<file path="src/rtl/bank_register_pkg.sv">
// Shared constants for the MIPS general-purpose register bank.
package bank_register_pkg;

  localparam int unsigned NB_DATA_DEF = 32;
  localparam int unsigned NB_REG_DEF  = 5;
  localparam int unsigned N_REGS_DEF  = 2 ** NB_REG_DEF;
  localparam int unsigned REG_ZERO    = 0;

endpackage

</file>
<file path="src/rtl/bank_register_read_port.sv">
// One combinational read port: array select, r0 forced to zero, write-through bypass.
module bank_register_read_port
  import bank_register_pkg::*;
#(
  parameter int unsigned NB_DATA = NB_DATA_DEF,
  parameter int unsigned NB_REG  = NB_REG_DEF
) (
  input  logic [NB_DATA-1:0] regs [2**NB_REG],
  input  logic [NB_REG-1:0]  addr,
  input  logic               wr_en,
  input  logic [NB_REG-1:0]  addr_w,
  input  logic [NB_DATA-1:0] data_w,
  output logic [NB_DATA-1:0] data
);

  // addr != 0 in the bypass branch already implies addr_w != 0
  always_comb begin
    data = regs[addr];
    if (addr == NB_REG'(REG_ZERO)) begin
      data = '0;
    end else if (wr_en && (addr == addr_w)) begin
      data = data_w;
    end
  end

endmodule

</file>
<file path="src/rtl/bank_register.sv">
// MIPS register file: 2**NB_REG x NB_DATA flops, two combinational read ports, one write port.
module bank_register
  import bank_register_pkg::*;
#(
  parameter int unsigned NB_DATA = NB_DATA_DEF,
  parameter int unsigned NB_REG  = NB_REG_DEF
) (
  input  logic               i_clock,
  input  logic               i_reset,
  input  logic               i_rw,
  input  logic [NB_REG-1:0]  i_addr_ra,
  input  logic [NB_REG-1:0]  i_addr_rb,
  input  logic [NB_REG-1:0]  i_addr_rw,
  input  logic [NB_DATA-1:0] i_data_rw,
  output logic [NB_DATA-1:0] o_data_ra,
  output logic [NB_DATA-1:0] o_data_rb
);

  localparam int unsigned N_REGS = 2 ** NB_REG;

  logic [NB_DATA-1:0] regs [N_REGS];
  logic               wr_en;

  // Bypass is suppressed during reset so both ports read zero while it is held
  assign wr_en = i_rw && i_reset;

  always_ff @(posedge i_clock or negedge i_reset) begin
    if (!i_reset) begin
      for (int i = 0; i < int'(N_REGS); i++) begin
        regs[i] <= '0;
      end
    end else if (i_rw && (i_addr_rw != NB_REG'(REG_ZERO))) begin
      regs[i_addr_rw] <= i_data_rw;
    end
  end

  bank_register_read_port #(
    .NB_DATA (NB_DATA),
    .NB_REG  (NB_REG)
  ) u_port_a (
    .regs   (regs),
    .addr   (i_addr_ra),
    .wr_en  (wr_en),
    .addr_w (i_addr_rw),
    .data_w (i_data_rw),
    .data   (o_data_ra)
  );

  bank_register_read_port #(
    .NB_DATA (NB_DATA),
    .NB_REG  (NB_REG)
  ) u_port_b (
    .regs   (regs),
    .addr   (i_addr_rb),
    .wr_en  (wr_en),
    .addr_w (i_addr_rw),
    .data_w (i_data_rw),
    .data   (o_data_rb)
  );

endmodule

</file>
<file path="config.mk">
export PLATFORM = ihp-sg13g2
export DESIGN_NAME = bank_register
export DESIGN_NICKNAME = d
export VERILOG_FILES = /design/src/rtl/bank_register_pkg.sv /design/src/rtl/bank_register_read_port.sv /design/src/rtl/bank_register.sv
export SDC_FILE = /design/constraint.sdc
export NUM_CORES = 2
export LEC_CHECK = 0
export BUFFER_PORTS_ARGS = -buffer_cell sg13g2_buf_2
export CORE_UTILIZATION = 40
export DETAILED_ROUTE_END_ITERATION = 12
export SYNTH_ARGS = -nofsm -noshare
export SYNTH_HDL_FRONTEND = slang
export SYNTH_HIERARCHICAL = 1
export SYNTH_SLANG_ARGS = --single-unit
</file>
<file path="constraint.sdc">
create_clock -name i_clock -period 3.7 [get_ports i_clock]
set_input_delay 0.555 -clock i_clock [delete_from_list [all_inputs] [get_ports i_clock]]
set_output_delay 0.555 -clock i_clock [all_outputs]
set_load 0.05 [all_outputs]
</file>
==> summary.md <==
| Metric | Value |
|---|---|
| WL per Instance | 54.8 um |
| Gr ovfl total | 0 |
| Die width | 547 um |
| Post-Route Skew | 0 ns |
| DP Wirelength | 198 mm |
| Gpl congestion | 0.516 |
| Fin. Hold Viols | 0 |
| Pre-antenna DRT Iters | 5 |
| Largest net degree at the start of global routing | 17 |
| Gate power share | 13.3% |
| Largest register FFs | 992 |
| Status | finished, violations left |
| # fillers | 14500 |
| Seq pwr share | 55.1% |
| First-pass GRT wire length | 366 mm |
| Seq cells post-synth | 992 |
| Worst endpoint required time | 3.14 ns |
| Remaining routing DRC violations | 0 |
| Clock Power Share | 31.6% |
| Initial antenna violation count | 1 |
| Worst skew pair latency | 0.42 ns |
| Max Freq | 304 MHz |
| Power Total | 0.0332 W |
| CTS tree | done |
| DRT iter0 DRCs | 2688 |
| IO Port Bufs | 113 |
| Hold buffer count at CTS | 0 |
| Share of cells above drive strength 1 | 10.3% |
| DIE HEIGHT | 547 um |
| Slew HR | 47.8% |
| Utilization after layout | 42.9% |
| CTS clk-pin slew, worst paths | 0.02 ns |
| Final setup fails | 0 |
| Crit end category | output port |
| Crit path arrival time | 2.73 ns |
| Core region area | 261000 sq um |
| Top cells by area, synth | dfrbpq_1, mux2_1, mux4_1 |
| Leakage | 10200 nW |
| CTS Sinks | 992 |
| Vias post-DR | 38300 |
| Starting Density | 40.2% |
| Synth Warn # | 5 |
| Worst min-delay path class | flip-flop to flip-flop |
| Synth top area share | 46.4% |
| Setup TNS | 0 ns |
| Critical path startpoint category | input port |
| DIE AREA | 299000 sq um |
| Min Tclk post-route | 3.28 ns |
| Vias per cell | 8.00 |
| Max VDD drop | 6.55 mV |
| Pint | 0.0267 W |
| Commonest non-fill, non-tap cell in the layout | mux2_1 |
| Distinct cells, synth | 38 |
| Biggest register | regs |
| Failing checks | max-fanout violations |
| Final-stage net count | 4840 |
| Total global-route track usage | 11.1% |
| Syn avg cell area | 25.5 sq um |
| Crit path kind | input port to output port |
| CTS root buf | buf_16 |
| Cell taking the most area after synthesis | dfrbpq_1 |
| Largest regs | regs x992 |
| N_taps | 0 |
| CTS Buf Count | 173 |
| Max-Cap Viols | 0 |
| Num ports | 114 |
| Max-fanout violation count | 1 |
| Mapped Area | 105000 sq um |
| Crit-path max FO | 8 |
| Most frequent cells in the layout | mux2_1, dfrbpq_1, buf_1, mux4_1, nor2_1 |
| Routed WL | 263 mm |
| # rows | 135 |
| Mapped Cells | 4106 |
| Final clock period utilization by the worst path | 88.8% |
| Antenna diodes | 0 |
| Post-cts sizing count | 0 |
| Pins Over Slew Limit | 0 |
| Most used DFF post-synth | dfrbpq_1 |
| Switch Pwr | 0.00643 W |
| ANT nets after route | 0 |
| Seq/Total Area, Yosys | 46.4% |
| Post-CTS Setup Bufs | 0 |
| Longest Clk Path Bufs | 4 |
| Worst-Margin Slew | 1.31 ns |
| Switching portion of total power | 19.4% |
| RSZ-0062 raised after global routing | no |
| Synth-to-layout area growth | 6.87% |
| Pwr per Cell Area | 296 nW/um^2 |
| Htree depth | 5 |
| Vias in the first global route | 39900 |
## logic make-up after synthesis
family	Yosys count	share of synthesized area (%)
AND/OR/NAND/NOR	762	6.62
AO/OA/AOI/OAI	232	2.18
flip-flops	992	46.4
other	1	0.00693
multiplexers	1602	36.3
buffers and inverters	507	8.41
XOR/XNOR	10	0.139
## power by group through the flow
| stage | logic [W] | registers [W] | clock network, W |
|---|---|---|---|
| detailed placement | 0.00436 | 0.0183 | 0 |
| global placement | 0.00433 | 0.0183 | 0 |
| global route | 0.00470 | 0.0184 | 0.0108 |
| CTS | 0.00439 | 0.0183 | 0.0104 |
| finish | 0.00442 | 0.0183 | 0.0105 |
| floorplan | 0.00346 | 0.0180 | 0 |
## critical path, cell delays in order
cell,delay [ns]
buf_2,0.15
buf_2,0.19
buf_1,0.23
buf_2,0.28
mux4_1,0.29
nor2b_1,0.08
a21oi_1,0.23
o21ai_1,0.19
nor4_1,0.16
nor2_1,0.17
buf_2,0.18
## per-layer routing
layer	GRT usage [%]	part of all wire [%]	vias up	wire length, um
Metal3	19.4	48	1148	127000
Metal4	0.710	4.2	20	11000
Metal1	-	-	18000	-
Metal2	24.6	47	19200	124000
Metal5	0.0523	0.17	-	454
## synth_stat cells, types with 15 or more instances
library cell / number
a21oi_1: 58
a22oi_1: 50
buf_1: 144
buf_16: 45
buf_2: 74
buf_4: 62
buf_8: 174
dfrbpq_1: 992
mux2_1: 1154
mux4_1: 448
nand2_1: 65
nand2b_1: 81
nand3_1: 46
nand4_1: 27
nor2_1: 256
nor2b_1: 29
nor3_1: 99
nor3_2: 29
nor4_1: 56
o21ai_1: 106
or4_1: 15
## stage by stage
stage	hold slack (ns)	cell area [sq um]	instances	worst slack, ns
2_1_floorplan	0.305	105000	4169	1.46
3_3_place_gp	0.317	104000	4615	0.413
3_5_place_dp	0.319	104000	4615	0.459
4_1_cts	0.237	112000	4792	0.427
5_1_grt	0.218	112000	4792	0.323
6_report	0.325	112000	4792	0.416
## layout make-up
class,instances,area (sq um),area share [%]
flip-flops and latches,992,48600,43.4
multi-input cells,2606,47400,42.3
clock buffers,177,8030,7.17
repair buffers,945,7470,6.67
tie cells,64,464,0.415
inverters,8,50.8,0.0454
## final timing paths
path | startpoint | end | slack [ns] | depth (start not counted)
max in group asynchronous | i_reset | regs[142] | 1.45 | 8
min in group asynchronous | i_reset | regs[288] | 0.73 | 2
worst min register to register | regs[775] | regs[775] | 0.33 | 1
worst max register to register | regs[62] | regs[62] | 3.24 | 1
worst min-delay path | regs[775] | regs[775] | 0.33 | 1
worst max-delay path | i_addr_rb[2] | o_data_rb[10] | 0.42 | 11
(Power assumes the default switching activity.)
